File: config.mk
export PLATFORM = ihp-sg13g2
export DESIGN_NAME = bicubic_out_serializer
export DESIGN_NICKNAME = d
export VERILOG_FILES = /design/src/rtl/bicubic_out_serializer.sv
export SDC_FILE = /design/constraint.sdc
export NUM_CORES = 1
export LEC_CHECK = 0
export BUFFER_PORTS_ARGS = -buffer_cell sg13g2_buf_2
export CAP_MARGIN = 10
export CORE_UTILIZATION = 40
export DETAILED_ROUTE_END_ITERATION = 6
export GPL_TIMING_DRIVEN = 0
export SLEW_MARGIN = 20
export SYNTH_ARGS = -nofsm -noshare
export SYNTH_HDL_FRONTEND = slang
export SYNTH_SLANG_ARGS = --single-unit
File: constraint.sdc
create_clock -name clk -period 1.8 [get_ports clk]
set_input_delay 0.18 -clock clk [delete_from_list [all_inputs] [get_ports clk]]
set_output_delay 0.18 -clock clk [all_outputs]
set_load 0.03 [all_outputs]
File: src/rtl/bicubic_out_serializer.sv
// Bicubic output serializer: buffers up to two 4x4 pixel blocks from the
// upsampler and emits each block as four row beats (row 0..3) downstream.
//
// Handshakes (both sides): a transfer happens on a rising clk edge where the
// producer's valid and the consumer's ready are both high. Producers hold
// their payload stable while valid is high and the transfer has not happened.
// Upstream: bcci_rsp_valid / os_rsp_ready. Downstream: os_req_valid / dn_rsp_ready.
module bicubic_out_serializer #(
  parameter int CHANNEL_WIDTH = 8,
  parameter int BLK_CNT_WIDTH = 16
) (
  input  logic                       clk,
  input  logic                       rst,
  input  logic                       bcci_rsp_valid,
  output logic                       os_rsp_ready,
  input  logic [CHANNEL_WIDTH-1:0]   bcci_rsp_data1,
  input  logic [CHANNEL_WIDTH-1:0]   bcci_rsp_data2,
  input  logic [CHANNEL_WIDTH-1:0]   bcci_rsp_data3,
  input  logic [CHANNEL_WIDTH-1:0]   bcci_rsp_data4,
  input  logic [CHANNEL_WIDTH-1:0]   bcci_rsp_data5,
  input  logic [CHANNEL_WIDTH-1:0]   bcci_rsp_data6,
  input  logic [CHANNEL_WIDTH-1:0]   bcci_rsp_data7,
  input  logic [CHANNEL_WIDTH-1:0]   bcci_rsp_data8,
  input  logic [CHANNEL_WIDTH-1:0]   bcci_rsp_data9,
  input  logic [CHANNEL_WIDTH-1:0]   bcci_rsp_data10,
  input  logic [CHANNEL_WIDTH-1:0]   bcci_rsp_data11,
  input  logic [CHANNEL_WIDTH-1:0]   bcci_rsp_data12,
  input  logic [CHANNEL_WIDTH-1:0]   bcci_rsp_data13,
  input  logic [CHANNEL_WIDTH-1:0]   bcci_rsp_data14,
  input  logic [CHANNEL_WIDTH-1:0]   bcci_rsp_data15,
  input  logic [CHANNEL_WIDTH-1:0]   bcci_rsp_data16,
  output logic                       os_req_valid,
  output logic [4*CHANNEL_WIDTH-1:0] os_data,
  output logic [1:0]                 os_row,
  output logic                       os_last,
  input  logic                       dn_rsp_ready,
  output logic [BLK_CNT_WIDTH-1:0]   blk_cnt
);

  logic [CHANNEL_WIDTH-1:0] in_pix  [16];
  logic [CHANNEL_WIDTH-1:0] buf_mem [2][16];
  logic                     wr_ptr;
  logic                     rd_ptr;
  logic [1:0]               count;
  logic [1:0]               row;
  logic                     in_hs;
  logic                     out_hs;
  logic                     last_hs;
  logic [3:0]               pix_idx;

  assign in_pix[0]  = bcci_rsp_data1;
  assign in_pix[1]  = bcci_rsp_data2;
  assign in_pix[2]  = bcci_rsp_data3;
  assign in_pix[3]  = bcci_rsp_data4;
  assign in_pix[4]  = bcci_rsp_data5;
  assign in_pix[5]  = bcci_rsp_data6;
  assign in_pix[6]  = bcci_rsp_data7;
  assign in_pix[7]  = bcci_rsp_data8;
  assign in_pix[8]  = bcci_rsp_data9;
  assign in_pix[9]  = bcci_rsp_data10;
  assign in_pix[10] = bcci_rsp_data11;
  assign in_pix[11] = bcci_rsp_data12;
  assign in_pix[12] = bcci_rsp_data13;
  assign in_pix[13] = bcci_rsp_data14;
  assign in_pix[14] = bcci_rsp_data15;
  assign in_pix[15] = bcci_rsp_data16;

  // Ready depends only on occupancy, never on downstream ready, so a freed
  // entry is offered upstream one cycle after the row-3 beat leaves.
  assign os_rsp_ready = !rst && (count != 2'd2);
  assign os_req_valid = (count != 2'd0);
  assign in_hs        = bcci_rsp_valid && os_rsp_ready;
  assign out_hs       = os_req_valid && dn_rsp_ready;
  assign last_hs      = out_hs && (row == 2'd3);
  assign os_row       = row;
  assign os_last      = (row == 2'd3);

  // Block storage; contents are don't-care after reset, so no reset here.
  always_ff @(posedge clk) begin
    if (in_hs) begin
      for (int i = 0; i < 16; i++) begin
        buf_mem[wr_ptr][i] <= in_pix[i];
      end
    end
  end

  // Pointers, occupancy, row index and accepted-block counter.
  always_ff @(posedge clk or posedge rst) begin
    if (rst) begin
      wr_ptr  <= 1'b0;
      rd_ptr  <= 1'b0;
      count   <= 2'd0;
      row     <= 2'd0;
      blk_cnt <= '0;
    end else begin
      if (in_hs) begin
        wr_ptr  <= !wr_ptr;
        blk_cnt <= blk_cnt + 1'b1;
      end
      if (out_hs) begin
        row <= row + 2'd1;
      end
      if (last_hs) begin
        rd_ptr <= !rd_ptr;
      end
      case ({in_hs, last_hs})
        2'b10:   count <= count + 2'd1;
        2'b01:   count <= count - 2'd1;
        default: count <= count;
      endcase
    end
  end

  // Row mux from the read entry; forced to zero while nothing is buffered
  // so stale buffer contents never reach the output.
  always_comb begin
    os_data = '0;
    pix_idx = '0;
    if (os_req_valid) begin
      for (int k = 0; k < 4; k++) begin
        pix_idx = {row, k[1:0]};
        os_data[k*CHANNEL_WIDTH +: CHANNEL_WIDTH] = buf_mem[rd_ptr][pix_idx];
      end
    end
  end

endmodule

File: ihp-sg13g2_excerpts/config.mk
# Excerpt of ihp-sg13g2/config.mk
# The design's config.mk overrides what is set with ?=.
export DONT_USE_CELLS += \
sg13g2_lgcp_1 \
sg13g2_sighold \
sg13g2_slgcp_1 \
sg13g2_dfrbp_2
export IO_PLACER_V ?= Metal2
export IO_PLACER_H ?= Metal3
export MIN_ROUTING_LAYER    ?= Metal2
export MAX_ROUTING_LAYER    ?= Metal5
File: ihp-sg13g2_excerpts/tech.lef
# Excerpt of ihp-sg13g2/lef/sg13g2_tech.lef
LAYER Metal1
  TYPE ROUTING ;
  DIRECTION HORIZONTAL ;
  PITCH 0.42 ;
  WIDTH 0.16 ;
END Metal1
LAYER Metal2
  TYPE ROUTING ;
  DIRECTION VERTICAL ;
  PITCH 0.48 ;
  WIDTH 0.20 ;
END Metal2
LAYER Metal3
  TYPE ROUTING ;
  DIRECTION HORIZONTAL ;
  PITCH 0.42 ;
  WIDTH 0.20 ;
END Metal3
LAYER Metal4
  TYPE ROUTING ;
  DIRECTION VERTICAL ;
  PITCH 0.48 ;
  WIDTH 0.20 ;
END Metal4
LAYER Metal5
  TYPE ROUTING ;
  DIRECTION HORIZONTAL ;
  PITCH 0.42 ;
  WIDTH 0.20 ;
END Metal5
# Excerpt of ihp-sg13g2/lef/sg13g2_stdcell.lef
SITE CoreSite
  CLASS CORE ;
  SIZE 0.48 BY 3.78 ;
END CoreSite
File: ihp-sg13g2_excerpts/setRC.tcl
# Excerpt of ihp-sg13g2/setRC.tcl
# kohm/um and pF/um, for estimates until the routed wires are extracted.
set_layer_rc -layer Metal2 -resistance 2.53519E-03 -capacitance 1.69121E-04
set_layer_rc -layer Metal3 -resistance 1.54329E-03 -capacitance 1.82832E-04
set_layer_rc -layer Metal4 -resistance 6.31424E-04 -capacitance 1.66454E-04
set_layer_rc -layer Metal5 -resistance 6.84051E-04 -capacitance 8.57431E-05
set_wire_rc -signal -resistance 2.07259E-03 -capacitance 1.73072E-04
set_wire_rc -clock -resistance 2.48603E-03 -capacitance 1.44812E-04
File: ihp-sg13g2_excerpts/cells.lib
/* An excerpt, not the whole library; the values are those that the flow read. Cells: for some kinds
   of gate, the type with the most instances after synthesis of the first run. Some cells of the
   worst setup path after synthesis of the first run are included. Delay tables are given for some
   arcs of that path, cut to the rows and columns near its slews and loads. Of an arc's conditions,
   only those that set its delay on the path are kept. Everything else is left out. */
/* ihp-sg13g2/lib/sg13g2_stdcell_typ_1p20V_25C.lib */
library (sg13g2_stdcell_typ_1p20V_25C) {
  delay_model : table_lookup;
  capacitive_load_unit (1,pf);
  leakage_power_unit : "1pW";
  time_unit : "1ns";
  voltage_unit : "1V";
  nom_temperature : 25;
  nom_voltage : 1.2;
  operating_conditions (sg13g2_stdcell_typ_1p20V_25C) {
    process : 1;
    temperature : 25;
    voltage : 1.2;
  }
  lu_table_template (TIMING_DELAY_7x7ds1) {
    variable_1 : input_net_transition;
    variable_2 : total_output_net_capacitance;
  }
  cell (sg13g2_a21oi_1) {
    area : 9.072;
    pin (Y) {
      direction : "output";
      function : "!((A1*A2)+B1)";
      timing () {
        related_pin : "A2";
        timing_sense : negative_unate;
        timing_type : combinational;
        cell_rise (TIMING_DELAY_7x7ds1) {
          index_1 ("0.0186, 0.0966");
          index_2 ("0.001, 0.0234, 0.039, 0.0648");
          values ( \
            "0.0549455, 0.186451, 0.276798, 0.42621", \
            "0.0831245, 0.219637, 0.310125, 0.459486" \
          );
        }
      }
    }
    pin (A1) {
      direction : "input";
      capacitance : 0.00301392;
      rise_capacitance : 0.00298592;
      fall_capacitance : 0.00304192;
    }
    pin (A2) {
      direction : "input";
      capacitance : 0.00304949;
      rise_capacitance : 0.00309582;
      fall_capacitance : 0.00300316;
    }
    pin (B1) {
      direction : "input";
      capacitance : 0.00287829;
      rise_capacitance : 0.0029488;
      fall_capacitance : 0.00280779;
    }
  }
  cell (sg13g2_buf_1) {
    area : 7.2576;
    pin (X) {
      direction : "output";
      function : "A";
      timing () {
        related_pin : "A";
        timing_sense : positive_unate;
        timing_type : combinational;
        cell_rise (TIMING_DELAY_7x7ds1) {
          index_1 ("0.0966, 0.174");
          index_2 ("0.001, 0.0234");
          values ( \
            "0.0829743, 0.149228", \
            "0.103788, 0.170779" \
          );
        }
      }
    }
    pin (A) {
      direction : "input";
      capacitance : 0.00226339;
      rise_capacitance : 0.00229273;
      fall_capacitance : 0.00223405;
    }
  }
  cell (sg13g2_buf_2) {
    area : 9.072;
    pin (X) {
      direction : "output";
      function : "A";
      timing () {
        related_pin : "A";
        timing_sense : positive_unate;
        timing_type : combinational;
        cell_rise (TIMING_DELAY_7x7ds1) {
          index_1 ("0.0186, 0.0966");
          index_2 ("0.001, 0.0468, 0.078");
          values ( \
            "0.0560683, 0.126202, 0.169967", \
            "0.0935084, 0.164723, 0.20844" \
          );
        }
      }
    }
    pin (A) {
      direction : "input";
      capacitance : 0.00261926;
      rise_capacitance : 0.002663;
      fall_capacitance : 0.00257552;
    }
  }
  cell (sg13g2_dfrbpq_1) {
    area : 48.9888;
    cell_leakage_power : 510.516;
    pin (Q) {
      direction : "output";
      function : "IQ";
      timing () {
        related_pin : "CLK";
        timing_sense : non_unate;
        timing_type : rising_edge;
        cell_rise (TIMING_DELAY_7x7ds1) {
          index_1 ("0.0186, 0.0966");
          index_2 ("0.001, 0.0234, 0.039");
          values ( \
            "0.156312, 0.221556, 0.264872", \
            "0.193883, 0.259702, 0.303134" \
          );
        }
      }
    }
    pin (CLK) {
      direction : "input";
      capacitance : 0.00276968;
      rise_capacitance : 0.00296935;
      fall_capacitance : 0.00253673;
    }
    pin (D) {
      direction : "input";
      capacitance : 0.00141962;
      rise_capacitance : 0.00140953;
      fall_capacitance : 0.00142972;
    }
    pin (RESET_B) {
      direction : "input";
      capacitance : 0.00508666;
      rise_capacitance : 0.00509659;
      fall_capacitance : 0.00507838;
    }
    ff (IQ,IQN) {
      clear : "RESET_B'";
      clocked_on : "CLK";
      next_state : "D";
    }
  }
  cell (sg13g2_mux2_1) {
    area : 18.144;
    cell_leakage_power : 246.339;
    pin (X) {
      direction : "output";
      function : "(!S*A0)+(S*A1)";
    }
    pin (A0) {
      direction : "input";
      capacitance : 0.00278055;
      rise_capacitance : 0.00282301;
      fall_capacitance : 0.00273808;
    }
    pin (A1) {
      direction : "input";
      capacitance : 0.00288461;
      rise_capacitance : 0.0029269;
      fall_capacitance : 0.00284232;
    }
    pin (S) {
      direction : "input";
      capacitance : 0.00505031;
      rise_capacitance : 0.00509659;
      fall_capacitance : 0.00500403;
    }
  }
  cell (sg13g2_mux4_1) {
    area : 38.1024;
    pin (X) {
      direction : "output";
      function : "(A0*(!S0*!S1))+(A1*(S0*!S1))+(A2*(!S0*S1))+(A3*(S0*S1))";
      timing () {
        related_pin : "S1";
        timing_sense : positive_unate;
        timing_type : combinational;
        when : "(!A1 * A3 * S0)";
        cell_rise (TIMING_DELAY_7x7ds1) {
          index_1 ("0.0966, 0.174, 0.3294");
          index_2 ("0.001, 0.0234");
          values ( \
            "0.103251, 0.183296", \
            "0.123719, 0.20492", \
            "0.151927, 0.23645" \
          );
        }
      }
    }
    pin (A0) {
      direction : "input";
      capacitance : 0.0027824;
      rise_capacitance : 0.00282588;
      fall_capacitance : 0.00273892;
    }
    pin (A1) {
      direction : "input";
      capacitance : 0.00275974;
      rise_capacitance : 0.00280055;
      fall_capacitance : 0.00271894;
    }
    pin (A2) {
      direction : "input";
      capacitance : 0.00278105;
      rise_capacitance : 0.0028228;
      fall_capacitance : 0.0027393;
    }
    pin (A3) {
      direction : "input";
      capacitance : 0.00284281;
      rise_capacitance : 0.00288339;
      fall_capacitance : 0.00280222;
    }
    pin (S0) {
      direction : "input";
      capacitance : 0.00824878;
      rise_capacitance : 0.00983066;
      fall_capacitance : 0.0066669;
    }
    pin (S1) {
      direction : "input";
      capacitance : 0.00501805;
      rise_capacitance : 0.0050733;
      fall_capacitance : 0.0049628;
    }
  }
  cell (sg13g2_nand2_1) {
    area : 7.2576;
    cell_leakage_power : 81.2456;
    pin (Y) {
      direction : "output";
      function : "!(A*B)";
    }
    pin (A) {
      direction : "input";
      capacitance : 0.00288593;
      rise_capacitance : 0.00292764;
      fall_capacitance : 0.00284422;
    }
    pin (B) {
      direction : "input";
      capacitance : 0.00297812;
      rise_capacitance : 0.00309603;
      fall_capacitance : 0.0028602;
    }
  }
  cell (sg13g2_nand2b_1) {
    area : 9.072;
    pin (Y) {
      direction : "output";
      function : "!(!A_N*B)";
      timing () {
        related_pin : "B";
        timing_sense : negative_unate;
        timing_type : combinational;
        cell_fall (TIMING_DELAY_7x7ds1) {
          index_1 ("0.0186, 0.0966, 0.174");
          index_2 ("0.001, 0.0234");
          values ( \
            "0.0378554, 0.132506", \
            "0.0611691, 0.167966", \
            "0.0754259, 0.198831" \
          );
        }
      }
    }
    pin (A_N) {
      direction : "input";
      capacitance : 0.00224218;
      rise_capacitance : 0.0022721;
      fall_capacitance : 0.00221226;
    }
    pin (B) {
      direction : "input";
      capacitance : 0.00302537;
      rise_capacitance : 0.00314371;
      fall_capacitance : 0.00290704;
    }
  }
}
==> Word level (Yosys, flattened, before mapping) <==
Memories as Yosys holds them, arrays and structs flattened.
Index checks and enable logic that the tools add are counted.
Widths: inputs -> output; s select.
{ "classes": {"n_addsub": 4, "muxes": 16, "bitwise_logic": 4, "reduce_logical": 9, "order_cmp": 4, "n_eq_ne": 4} }
{ "op_table": {"columns": ["cell", "n"], "rows": [
  ["$bmux 8 s4", 4],
  ["$mux 8", 8],
  ["$mux 32", 1],
  ["$ge 5x5->1 const B", 4],
  ["$not 4->5", 4],
  ["$add 16x1->16 const B", 1],
  ["$add 2x1->2 const B", 2],
  ["$eq 2x2->1 const B", 2],
  ["$logic_and 1x1->1", 4],
  ["$pmux 2 s2", 1],
  ["$reduce_bool 2->1", 2],
  ["$logic_not 1->1", 3],
  ["$eq 2x1->1 const B", 1],
  ["$mux 1", 2],
  ["$ne 2x2->1 const B", 1],
  ["$sub 2x1->2 const B", 1]
]} }
{ "word_totals": {"memories": 1, "reg_bits": 22, "inputBits": 132, "ram_bits": 256, "out_inout_bits": 53} }
{ "memory_table": {"columns": ["memory", "depth", "word_bits", "read_ports", "rd_clocked_by_memory_dff", "write_ports", "line", "text"], "rows": [
  ["buf_mem", 2, 128, 1, 0, 1, "41", "logic [CHANNEL_WIDTH-1:0] buf_mem [2][16];"]
]} }

==> Logic depth before layout (Yosys ltp) <==
Gate-level depths: netlist of the first run.
{ "depth": {"depth_word": 5, "depth_mapped": 8} }

==> Least setup slack after synthesis of the first run <==
Ideal clock, no wire load.
{ "synth_timing": {"kind": "register to output", "start": "register row[0] (netlist: os_row[0])", "end": "output os_data[25]", "path_buffers": 3, "arrival_ns": 1.059, "path_stages_with_launch": 7, "required_time_ns": 1.620, "setup_slack_ns": 0.561, "path_cell_list": "dfrbpq_1 buf_1 buf_2 buf_2 mux4_1 nand2b_1 a21oi_1"} }
{ "synth_via": {"elab_chain_cells": 5} }
{ "synth_rtl": {"columns": ["item", "line", "text"], "rows": [
  ["from (decl)", "45", "logic [1:0] row;"],
  ["from (signal assigned)", "101", "row <= row + 2'd1;"],
  ["$not 4->5 (implied by the code)", "122", "os_data[k*CHANNEL_WIDTH +: CHANNEL_WIDTH] = buf_mem[rd_ptr][pix_idx];"],
  ["$bmux 8 s4", "122", null],
  ["$mux 8 (implied by the code) (2 in series)", "122", null],
  ["$mux 32", "119", "if (os_req_valid) begin"],
  ["to (decl)", "33", "output logic [4*CHANNEL_WIDTH-1:0] os_data,"]
]} }
No other way between the ends. The select of a mux whose other input is x is not followed.

==> Worst setup path in the final report of the first run <==
{ "layout_timing": {"start": "register row[1] (netlist: os_row[1])", "end": "output os_data[28]"} }
Same word-level chain as after synthesis.

==> Use of the excerpt's cells after synthesis of the first run <==
{ "synth_cells_by_type": {"columns": ["cell_type", "n", "total_area_um2"], "rows": [
  ["dfrbpq_1", 278, 13618.9],
  ["mux2_1", 257, 4663.0],
  ["mux4_1", 64, 2438.6],
  ["nand2_1", 41, 297.6],
  ["a21oi_1", 33, 299.4],
  ["nand2b_1", 33, 299.4],
  ["buf_1", 17, 123.4],
  ["buf_2", 7, 63.5],
  ["types not in the excerpt (19)", 90, 1520.5],
  ["total", 820, 23324.1]
]} }

==> Worst setup path after synthesis of the first run, arc by arc <==
Ideal clock, no wire load.
{ "synth_launch": {"kind": "register to output", "launch_clock_arrival_ns": 0.0000} }
{ "synth_path_arcs": {"columns": ["cell_type", "pins", "edge_in_out", "in_slew_ns", "fanout", "load_pF", "arc_delay_ns", "out_arrival_ns"], "rows": [
  ["dfrbpq_1", "CLK->Q", "rise->rise", 0.0000, 2, 0.0323, 0.2371, 0.2371],
  ["buf_1", "A->X", "rise->rise", 0.1387, 4, 0.0098, 0.1205, 0.3576],
  ["buf_2", "A->X", "rise->rise", 0.0532, 10, 0.0411, 0.1345, 0.4921],
  ["buf_2", "A->X", "rise->rise", 0.0934, 10, 0.0507, 0.1686, 0.6607],
  ["mux4_1", "S1->X", "rise->rise", 0.1124, 1, 0.0031, 0.1151, 0.7758],
  ["nand2b_1", "B->Y", "rise->fall", 0.0366, 1, 0.0030, 0.0520, 0.8278],
  ["a21oi_1", "A2->Y", "fall->rise", 0.0349, 1, 0.0300, 0.2316, 1.0594]
]} }
{ "synth_capture": {"arrival_ns": 1.0594, "required_time_ns": 1.6200, "setup_slack_ns": 0.5606} }

==> impl_metrics.json, run 1 <==
{
  "synthMuxAreaShare_pct": 30.4,
  "dpl.hpwl_um": 38700,
  "wirelength_um": 48500,
  "htreeDepth": 3,
  "antennaDiodeCount": 0,
  "min-delay-start": "bcci_rsp_data15[0]",
  "p_total_mw": 28.0,
  "ys_ff_latch": 278,
  "drv_fanout": 0,
  "initialDrtViolationCount": 231,
  "status": "completed",
  "finClkSkew_ns": 0.00526,
  "cp.arrival_ns": 1.48,
  "regArea_mm2": 0.0136,
  "post_drt_wl_per_cell_um": 35.6,
  "clk_latency_ns": 0.31,
  "drc": 0,
  "layout_common_cells": "277 x dfrbpq_1, 257 x mux2_1, 256 x tiehi, 204 x buf_2, 64 x mux4_1",
  "min_path_cells": 2,
  "powerDensity_mw_per_mm2": 940,
  "relSlewSlack_pct": 85.4,
  "die_h_um": 276,
  "port_buffers": 184,
  "ys_warn_count": 1,
  "yosysSeqAreaShare_pct": 58.4,
  "p_leak_nw": 1970,
  "holdBufCountCts": 0,
  "synth_compound_area_share_pct": 1.32,
  "r2r_end": "buf_mem[0][61]$_DFFE_PP_",
  "synth.distinct_cells": 27,
  "fin_util_pct": 51.9,
  "gr-total-overflow": 0,
  "grt_max_degree": 9,
  "die_area_mm2": 0.0764,
  "finalHoldViolations": 0,
  "tightest_slew_ns": 0.366,
  "nWellTaps": 0,
  "routed_via_density": 5.56,
  "finalCritPeriodShare_pct": 92.2,
  "cts_num_sinks": 278,
  "grt_pass1_vias": 8716,
  "whs_endpoint": "buf_mem[0][8]$_DFFE_PP_",
  "max-cap-violations": 0,
  "ys.flop_type": "dfrbpq_1",
  "rows": 63,
  "reg2reg_from": "count[1]$_DFFE_PP0P_",
  "cts_tree": "done",
  "synth_area_mm2": 0.0233,
  "yosysTopAreaCell": "dfrbpq_1",
  "path_class": "flop to output pin",
  "avgSynthCellArea_um2": 28.4,
  "globalplace.congestion": 0.497,
  "synthTopCellsByArea": "dfrbpq_1 58%, mux2_1 20%, mux4_1 10%",
  "netlist_instances": 820,
  "multiInputGateArea_mm2": 0.00868,
  "synth_comb_area_leader": "multiplexers",
  "clk_pin_slew_worst_paths_ns": 0.03,
  "rsz0062_at_grt": "no",
  "finalSetupViolCount": 0,
  "nets": 1491,
  "first_pass_iters": 4,
  "synthXorXnorAreaFrac_pct": 1.31,
  "rr_worst_depth": 10,
  "peakVddDrop_uv": 27400,
  "crit_fanout": 8,
  "final_common_cell": "dfrbpq_1",
  "hp-class": "input port to flop",
  "grt_antenna_before_repair": 0,
  "die_x_um": 276,
  "r2r_slack_ns": 0.16,
  "grt_pass1_wl_um": 69700,
  "core_area_mm2": 0.0574,
  "area_growth_pct": 27.8,
  "synth-simple-area-share_pct": 3.72,
  "fmax_mhz": 603,
  "postCtsSetupRepairBufs": 0,
  "startpoint_type": "flop",
  "root_buffer": "buf_8",
  "required_ns": 1.62,
  "fillers": 2998,
  "ant_nets": 0,
  "start_util_pct": 40.6,
  "vias": 7579,
  "cts_max_path_buffers": 3,
  "min_period_ns": 1.66,
  "drive_gt1_share_pct": 24.9,
  "cts_made_buffers": 44,
  "endpoint_kind": "output pin",
  "report.final.slew_viol_count": 0,
  "synth_top_area_share_pct": 58.4,
  "io_pins": 185,
  "track_usage_pct": 8.29
}
-- critical path, cell delays in order, from the launching register on --
cell and delay (ns):
dfrbpq_1 0.20, buf_1 0.11, buf_1 0.10, buf_2 0.15, buf_2 0.13, buf_4 0.13
nand2_1 0.06, a21oi_1 0.14, buf_2 0.16
-- final cells by class --
cell class / instances / share of cell area, %
Clock inverter: 1 / 0.0243
Clock buffer: 49 / 6.80
Inverter: 4 / 0.0730
Tie cell: 256 / 6.23
Buffer: 58 / 3.83
Timing Repair Buffer: 240 / 8.22
Sequential cell: 278 / 45.7
Multi-Input combinational cell: 477 / 29.1
-- stage by stage --
stage	hold slack, ns	cells	cell area, um2	setup WS [ns]	TNS, ns
global placement	0.268	1259	26800	0.144	0
detailed placement	0.275	1315	27300	-0.519	-44.16
finish	0.0689	1363	29800	0.141	0
CTS	0.0374	1364	29600	0.000110	0
floorplan	0.281	1075	25200	0.561	0
global route	0.0222	1363	29800	0.00847	0
-- synthesized netlist by cell type, drive strengths merged, types with 2 or more instances --
master  number
nor4         2
nand4        5
mux4        64
dfrbpq     278
nand3        4
nand2b      34
and2         3
a21oi       33
buf         60
nand2       41
xor2         4
and3         3
inv          4
mux2       257
xnor2       17
nor2         6
-- flip-flops by register name (all words and copies together), names as in the netlist --
signal,count
blk_cnt,16
buf_mem,256
count,2
os_row,2
rd_ptr,1
wr_ptr,1
-- routing by layer --
metal   wire [um]  up-vias  part of all wire [%]  track usage (%)
Metal1          -     4116                     -                -
Metal2      25300     3425                    52             19.3
Metal3      22700       38                    47             14.3
Metal4        571        0                   1.2                0
Metal5          0        -                     0                0
-- kinds of logic after synthesis --
kind of cell | after synthesis
and+or+nand+nor | 101
xor gates and xnor gates | 21
buffers and inverters | 64
muxes | 321
DFF | 278
AOI/OAI and AO/OA | 34
other | 1
-- repair_timing --
item / CTS / global route
setup endpoints to repair: 186 / 71
gates resized for setup: 67 / 41
pin swaps: 1 / 4
hold endpoints to repair: 0 / 0
-- worst max-delay path by stage --
stage	endpoint	startpoint	slack [ns]
floorplan	os_data[25]	os_row[0]$_DFFE_PP0P_	0.56
global placement	os_data[21]	os_row[0]$_DFFE_PP0P_	0.14
detailed placement	buf_mem[0][29]$_DFFE_PP_	rst	-0.52
CTS	os_data[15]	os_row[0]$_DFFE_PP0P_	0.0001
global route	os_data[12]	os_row[0]$_DFFE_PP0P_	0.008
finish	os_data[28]	os_row[1]$_DFFE_PP0P_	0.14
-- where the power goes --
part	internal, mW	switching (mW)
Combinational	5.15	3.92
Clock	3.59	1.87
Sequential	12.5	1.05
Total	21.2	6.83
Note: power is estimated with default switching activity, not from simulation.
==> run 2, diff against run 1 <==
- CORE_UTILIZATION: 40 -> 35
==> run 2 against run 1 <==
  * Setup slack worse by 0.020 ns
  * First-iteration DRC count increased by 25%
  * Sequential share of layout area increased by 0.084 points
  * Largest cell class unchanged
==> impl_metrics.json, run 2 (synthesis results as in run 1) <==
{
  "report.final.slew_viol_count": 0,
  "path_class": "flop to output pin",
  "rsz0062_at_grt": "no",
  "wirelength_um": 50100,
  "cp.arrival_ns": 1.50,
  "hp-class": "input port to flop",
  "die_x_um": 293,
  "p_leak_nw": 2460,
  "r2r_slack_ns": 0.13,
  "final_common_cell": "dfrbpq_1",
  "finClkSkew_ns": 0.00625,
  "holdBufCountCts": 0,
  "finalHoldViolations": 0,
  "nWellTaps": 0,
  "crit_fanout": 8,
  "cts_num_sinks": 278,
  "drc": 0,
  "multiInputGateArea_mm2": 0.00866,
  "root_buffer": "buf_8",
  "largest-register": "buf_mem",
  "rr_worst_depth": 10,
  "ant_nets": 0,
  "grt_max_degree": 9,
  "status": "completed",
  "clk_pin_slew_worst_paths_ns": 0.03,
  "vias": 7525,
  "post_drt_wl_per_cell_um": 36.8,
  "fillers": 3639,
  "fin_area_mm2": 0.0298,
  "finalCritPeriodShare_pct": 93.3,
  "drive_gt1_share_pct": 25.1,
  "nets": 1491,
  "rows": 67,
  "io_pins": 185,
  "cts_max_path_buffers": 3,
  "grt_pass1_wl_um": 70900,
  "regArea_mm2": 0.0136,
  "holdWs_ns": 0.0693,
  "die_h_um": 293,
  "layout_common_cells": "276 x dfrbpq_1, 257 x mux2_1, 256 x tiehi, 209 x buf_2, 64 x mux4_1",
  "drv_fanout": 0,
  "fin_util_pct": 45.6,
  "core_area_mm2": 0.0653,
  "area_growth_pct": 27.6,
  "dpl.hpwl_um": 40200,
  "required_ns": 1.62,
  "endpoint_kind": "output pin",
  "r2r_end": "buf_mem[0][103]$_DFFE_PP_",
  "startpoint_type": "flop",
  "grt_antenna_before_repair": 0,
  "relSlewSlack_pct": 86.4,
  "fmax_mhz": 596,
  "die_area_mm2": 0.0859,
  "top_regs": "buf_mem x256, blk_cnt x16",
  "tightest_slew_ns": 0.340,
  "initialDrtViolationCount": 288,
  "clk_latency_ns": 0.31,
  "gr-total-overflow": 0,
  "routed_via_density": 5.52,
  "peakVddDrop_uv": 9220,
  "largest_register_ffs": 256,
  "globalplace.congestion": 0.485,
  "min_path_cells": 2,
  "powerDensity_mw_per_mm2": 941,
  "port_buffers": 184,
  "antennaDiodeCount": 0,
  "track_usage_pct": 7.56,
  "grt_pass1_vias": 8581,
  "start_util_pct": 35.7,
  "placed_area_mm2": 0.0273,
  "cts_tree": "done",
  "whs_endpoint": "buf_mem[0][107]$_DFFE_PP_",
  "max-cap-violations": 0,
  "htreeDepth": 3,
  "min-delay-start": "bcci_rsp_data3[3]",
  "finalSetupViolCount": 0,
  "min_period_ns": 1.68,
  "first_pass_iters": 4,
  "reg2reg_from": "count[1]$_DFFE_PP0P_",
  "cts_made_buffers": 44,
  "postCtsSetupRepairBufs": 0
}
## run 2: changes by cell type in the layout (fill, tap and decap cells not counted)
cell and change:
a21oi_2 -2, buf_2 +5, buf_8 +2, buf_1 -5, dfrbpq_2 +1, dfrbpq_1 -1, buf_16 -2, nand2_1 +2
nand2_2 -2, a21oi_1 +2
## run 2: metal layers
metal | GRT usage (%) | wire length, um
Metal4 | 0.0398 | 745
Metal2 | 17.8 | 26100
Metal5 | 0 | 0
Metal3 | 12.8 | 23300
## run 2: how the worst max path moves through the flow
| stage | startpoint | to | depth (start not counted) |
|---|---|---|---|
| global route | os_row[0]$_DFFE_PP0P_ | os_data[13] | 7 |
| detailed placement | rd_ptr$_DFFE_PP0P_ | os_data[23] | 9 |
| floorplan | os_row[0]$_DFFE_PP0P_ | os_data[25] | 6 |
| finish | rd_ptr$_DFFE_PP0P_ | os_data[29] | 8 |
| CTS | rd_ptr$_DFFE_PP0P_ | os_data[0] | 8 |
| global placement | os_row[0]$_DFFE_PP0P_ | os_data[15] | 7 |
## run 2: area by class of cell
class	count	share of cell area, %
flip-flops and latches	278	45.8
multi-input cells	477	29.1
repair buffers	240	8.11
clock buffers	49	6.81
tie cells	256	6.24
plain buffers	58	3.85
inverters	4	0.0732
clock inverters	1	0.0244
## run 2: metrics by stage
stage                     total power, mW  setup WS, ns  setup TNS (ns)  cells
after floorplan                      19.3         0.561               0   1075
after global placement               21.8         0.146               0   1259
after detailed placement             22.2        -0.530          -45.46   1315
after CTS                            28.1       0.00877               0   1363
after global routing                 29.2      0.000775               0   1363
final                                28.0         0.121               0   1363
## run 2: critical path, cell delays in order, from the launching register on
cell and delay [ns]:
dfrbpq_2 0.20, buf_8 0.09, buf_8 0.11, buf_4 0.13, buf_8 0.12, mux4_1 0.26
nand2b_1 0.07, a21oi_2 0.09, buf_2 0.13
## run 2: report_power, final
group / switching [mW] / internal (mW)
sequential: 1.05 / 12.5
clock: 1.87 / 3.59
combinational: 3.92 / 5.09
## run 2: what timing repair did
action	CTS	global route
endpoints found under the setup margin	155	93
gates resized for setup	81	27
hold endpoints to repair	0	0
gates cloned	0	0
pin swaps	4	4
==> run 3, diff against run 2 <==
- BUFFER_PORTS_ARGS: -buffer_cell sg13g2_buf_2 -> default
- DONT_BUFFER_PORTS: default -> 1
==> run 3 against run 2 <==
  * Worst hold slack better by 0.0086 ns
  * Core utilization up 0.86 points
  * Critical path depth is the same
  * Combinational power shrank 3.3%
  * Maximum frequency fell by 0.41%
  * Critical path type unchanged
==> impl_metrics.json, run 3 (synthesis results as in run 1) <==
{
  "fin_area_mm2": 0.0303,
  "grt_pass1_wl_um": 72000,
  "p_seq_share_pct": 49.0,
  "intPower_mw": 20.9,
  "finalCritPeriodShare_pct": 93.7,
  "peakVddDrop_uv": 16600,
  "grt_max_degree": 9,
  "top_regs": "buf_mem x256, blk_cnt x16",
  "report.final.slew_viol_count": 0,
  "postCtsSetupRepairBufs": 0,
  "track_usage_pct": 7.74,
  "die_x_um": 293,
  "final_cells": 1310,
  "first_pass_iters": 4,
  "rr_worst_depth": 10,
  "crit_fanout": 8,
  "drc": 0,
  "swShare_pct": 25.0,
  "grt_antenna_before_repair": 0,
  "status": "completed",
  "min_period_ns": 1.69,
  "finalSetupViolCount": 0,
  "post_drt_wl_per_cell_um": 39.0,
  "required_ns": 1.62,
  "area_growth_pct": 30.0,
  "antennaDiodeCount": 0,
  "io_pins": 185,
  "globalplace.congestion": 0.489,
  "min-delay-start": "bcci_rsp_valid",
  "powerDensity_mw_per_mm2": 917,
  "path_class": "flop to output pin",
  "largest_register_ffs": 256,
  "ant_nets": 0,
  "relSlewSlack_pct": 84.7,
  "drive_gt1_share_pct": 14.0,
  "reg2reg_from": "count[1]$_DFFE_PP0P_",
  "dpl.hpwl_um": 40700,
  "finClkSkew_ns": 0.00634,
  "die_area_mm2": 0.0859,
  "comb_power_share_pct": 31.3,
  "cts_tree": "done",
  "largest-register": "buf_mem",
  "placed_area_mm2": 0.0256,
  "whs_endpoint": "blk_cnt[5]$_DFFE_PP0P_",
  "p_leak_nw": 2460,
  "clk_latency_ns": 0.31,
  "pwr-share-clk_pct": 19.7,
  "gr-total-overflow": 0,
  "fin_util_pct": 46.4,
  "route.metal4.wl_um": 416,
  "switching_power_mw": 6.95,
  "tightest_slew_ns": 0.384,
  "nets": 1438,
  "route.metal3.wl_um": 23500,
  "clk_pin_slew_worst_paths_ns": 0.02,
  "wirelength_um": 51100,
  "die_h_um": 293,
  "vias": 7438,
  "final_common_cell": "dfrbpq_1",
  "tns_ns": 0,
  "root_buffer": "buf_8",
  "rows": 67,
  "routed_via_density": 5.68,
  "max-cap-violations": 0,
  "initialDrtViolationCount": 273,
  "endpoint_kind": "output pin",
  "cts_num_sinks": 278,
  "finalHoldViolations": 0,
  "start_util_pct": 35.7,
  "cts_max_path_buffers": 3,
  "min_path_cells": 3,
  "fmax_mhz": 593,
  "htreeDepth": 3,
  "core_area_mm2": 0.0653,
  "layout_common_cells": "275 x dfrbpq_1, 257 x mux2_1, 256 x tiehi, 129 x dlygate4sd3_1, 64 x mux4_1",
  "metal2_length_um": 27200,
  "hp-class": "input port to flop",
  "nWellTaps": 0,
  "cp.arrival_ns": 1.51,
  "r2r_end": "buf_mem[0][33]$_DFFE_PP_",
  "startpoint_type": "flop",
  "grt_pass1_vias": 8447,
  "post-place-cells": 1132,
  "holdWs_ns": 0.0779,
  "drv_fanout": 0,
  "r2r_slack_ns": 0.13,
  "cts_made_buffers": 44,
  "port_buffers": 0
}
[run 3: cell types whose count changed in the layout (fill, tap and decap cells not counted), moves of 4 or more]
cell | previous run | this run
nand2_1 | 38 | 34
buf_8 | 34 | 30
a21oi_1 | 20 | 5
buf_2 | 209 | 34
a21oi_2 | 13 | 28
dlygate4sd3_1 | 0 | 129
nand2_2 | 3 | 7
[run 3: cell type report]
type	instances	area, um2
fill	3558	35000
sequential	278	13600
multi-input combinational	477	8760
timing repair buffer	186	2840
clock buffer	49	2030
tie	256	1860
buffer	59	1180
inverter	4	21.8
clock inverter	1	7.26
[run 3: worst max path at each step]
stage / from / end / slack (ns) / cells after the start
after floorplan: os_row[0]$_DFFE_PP0P_ / os_data[25] / 0.56 / 6
after global placement: os_row[0]$_DFFE_PP0P_ / os_data[12] / -0.01 / 6
after detailed placement: rd_ptr$_DFFE_PP0P_ / os_data[23] / -0.61 / 8
after CTS: os_row[0]$_DFFE_PP0P_ / os_data[2] / 0.0003 / 8
after global routing: os_row[1]$_DFFE_PP0P_ / os_data[11] / -0.005 / 7
final: os_row[0]$_DFFE_PP0P_ / os_data[2] / 0.11 / 8
[run 3: stage by stage]
| stage | setup WS, ns | power (mW) |
|---|---|---|
| CTS | 0.000267 | 27.8 |
| global placement | -0.0104 | 21.2 |
| global route | -0.00524 | 29.0 |
| detailed placement | -0.615 | 21.7 |
| floorplan | 0.561 | 19.3 |
| finish | 0.114 | 27.8 |
[run 3: per-layer routing]
layer / track usage (%) / vias to the layer above / share of wire, %
Metal3: 12.9 / 44 / 46
Metal5: 0 / - / 0
Metal4: 0.0298 / 0 / 0.81
Metal1: - / 4008 / -
Metal2: 18.5 / 3386 / 53
[run 3: worst max-delay path, stage by stage, from the launching register on]
cell and delay, ns:
dfrbpq_2 0.25, buf_8 0.11, buf_4 0.11, buf_16 0.09, buf_8 0.09, buf_8 0.10
mux4_1 0.12, nand2_1 0.08, a21oi_1 0.26
[run 3: timing repair]
action / CTS / global route
setup endpoints to repair: 174 / 74
endpoints found under the hold margin: 258 / 0
pin swaps: 7 / 8
hold buffers: 129 / 0
gates resized for setup: 96 / 31
[run 3: power by group through the flow]
stage / logic [mW] / registers [mW] / clock network, mW
final: 8.71 / 13.6 / 5.47
after detailed placement: 7.98 / 13.7 / 0
after CTS: 8.65 / 13.7 / 5.52
after global placement: 7.60 / 13.6 / 0
after floorplan: 6.06 / 13.3 / 0
after global routing: 9.37 / 13.9 / 5.75
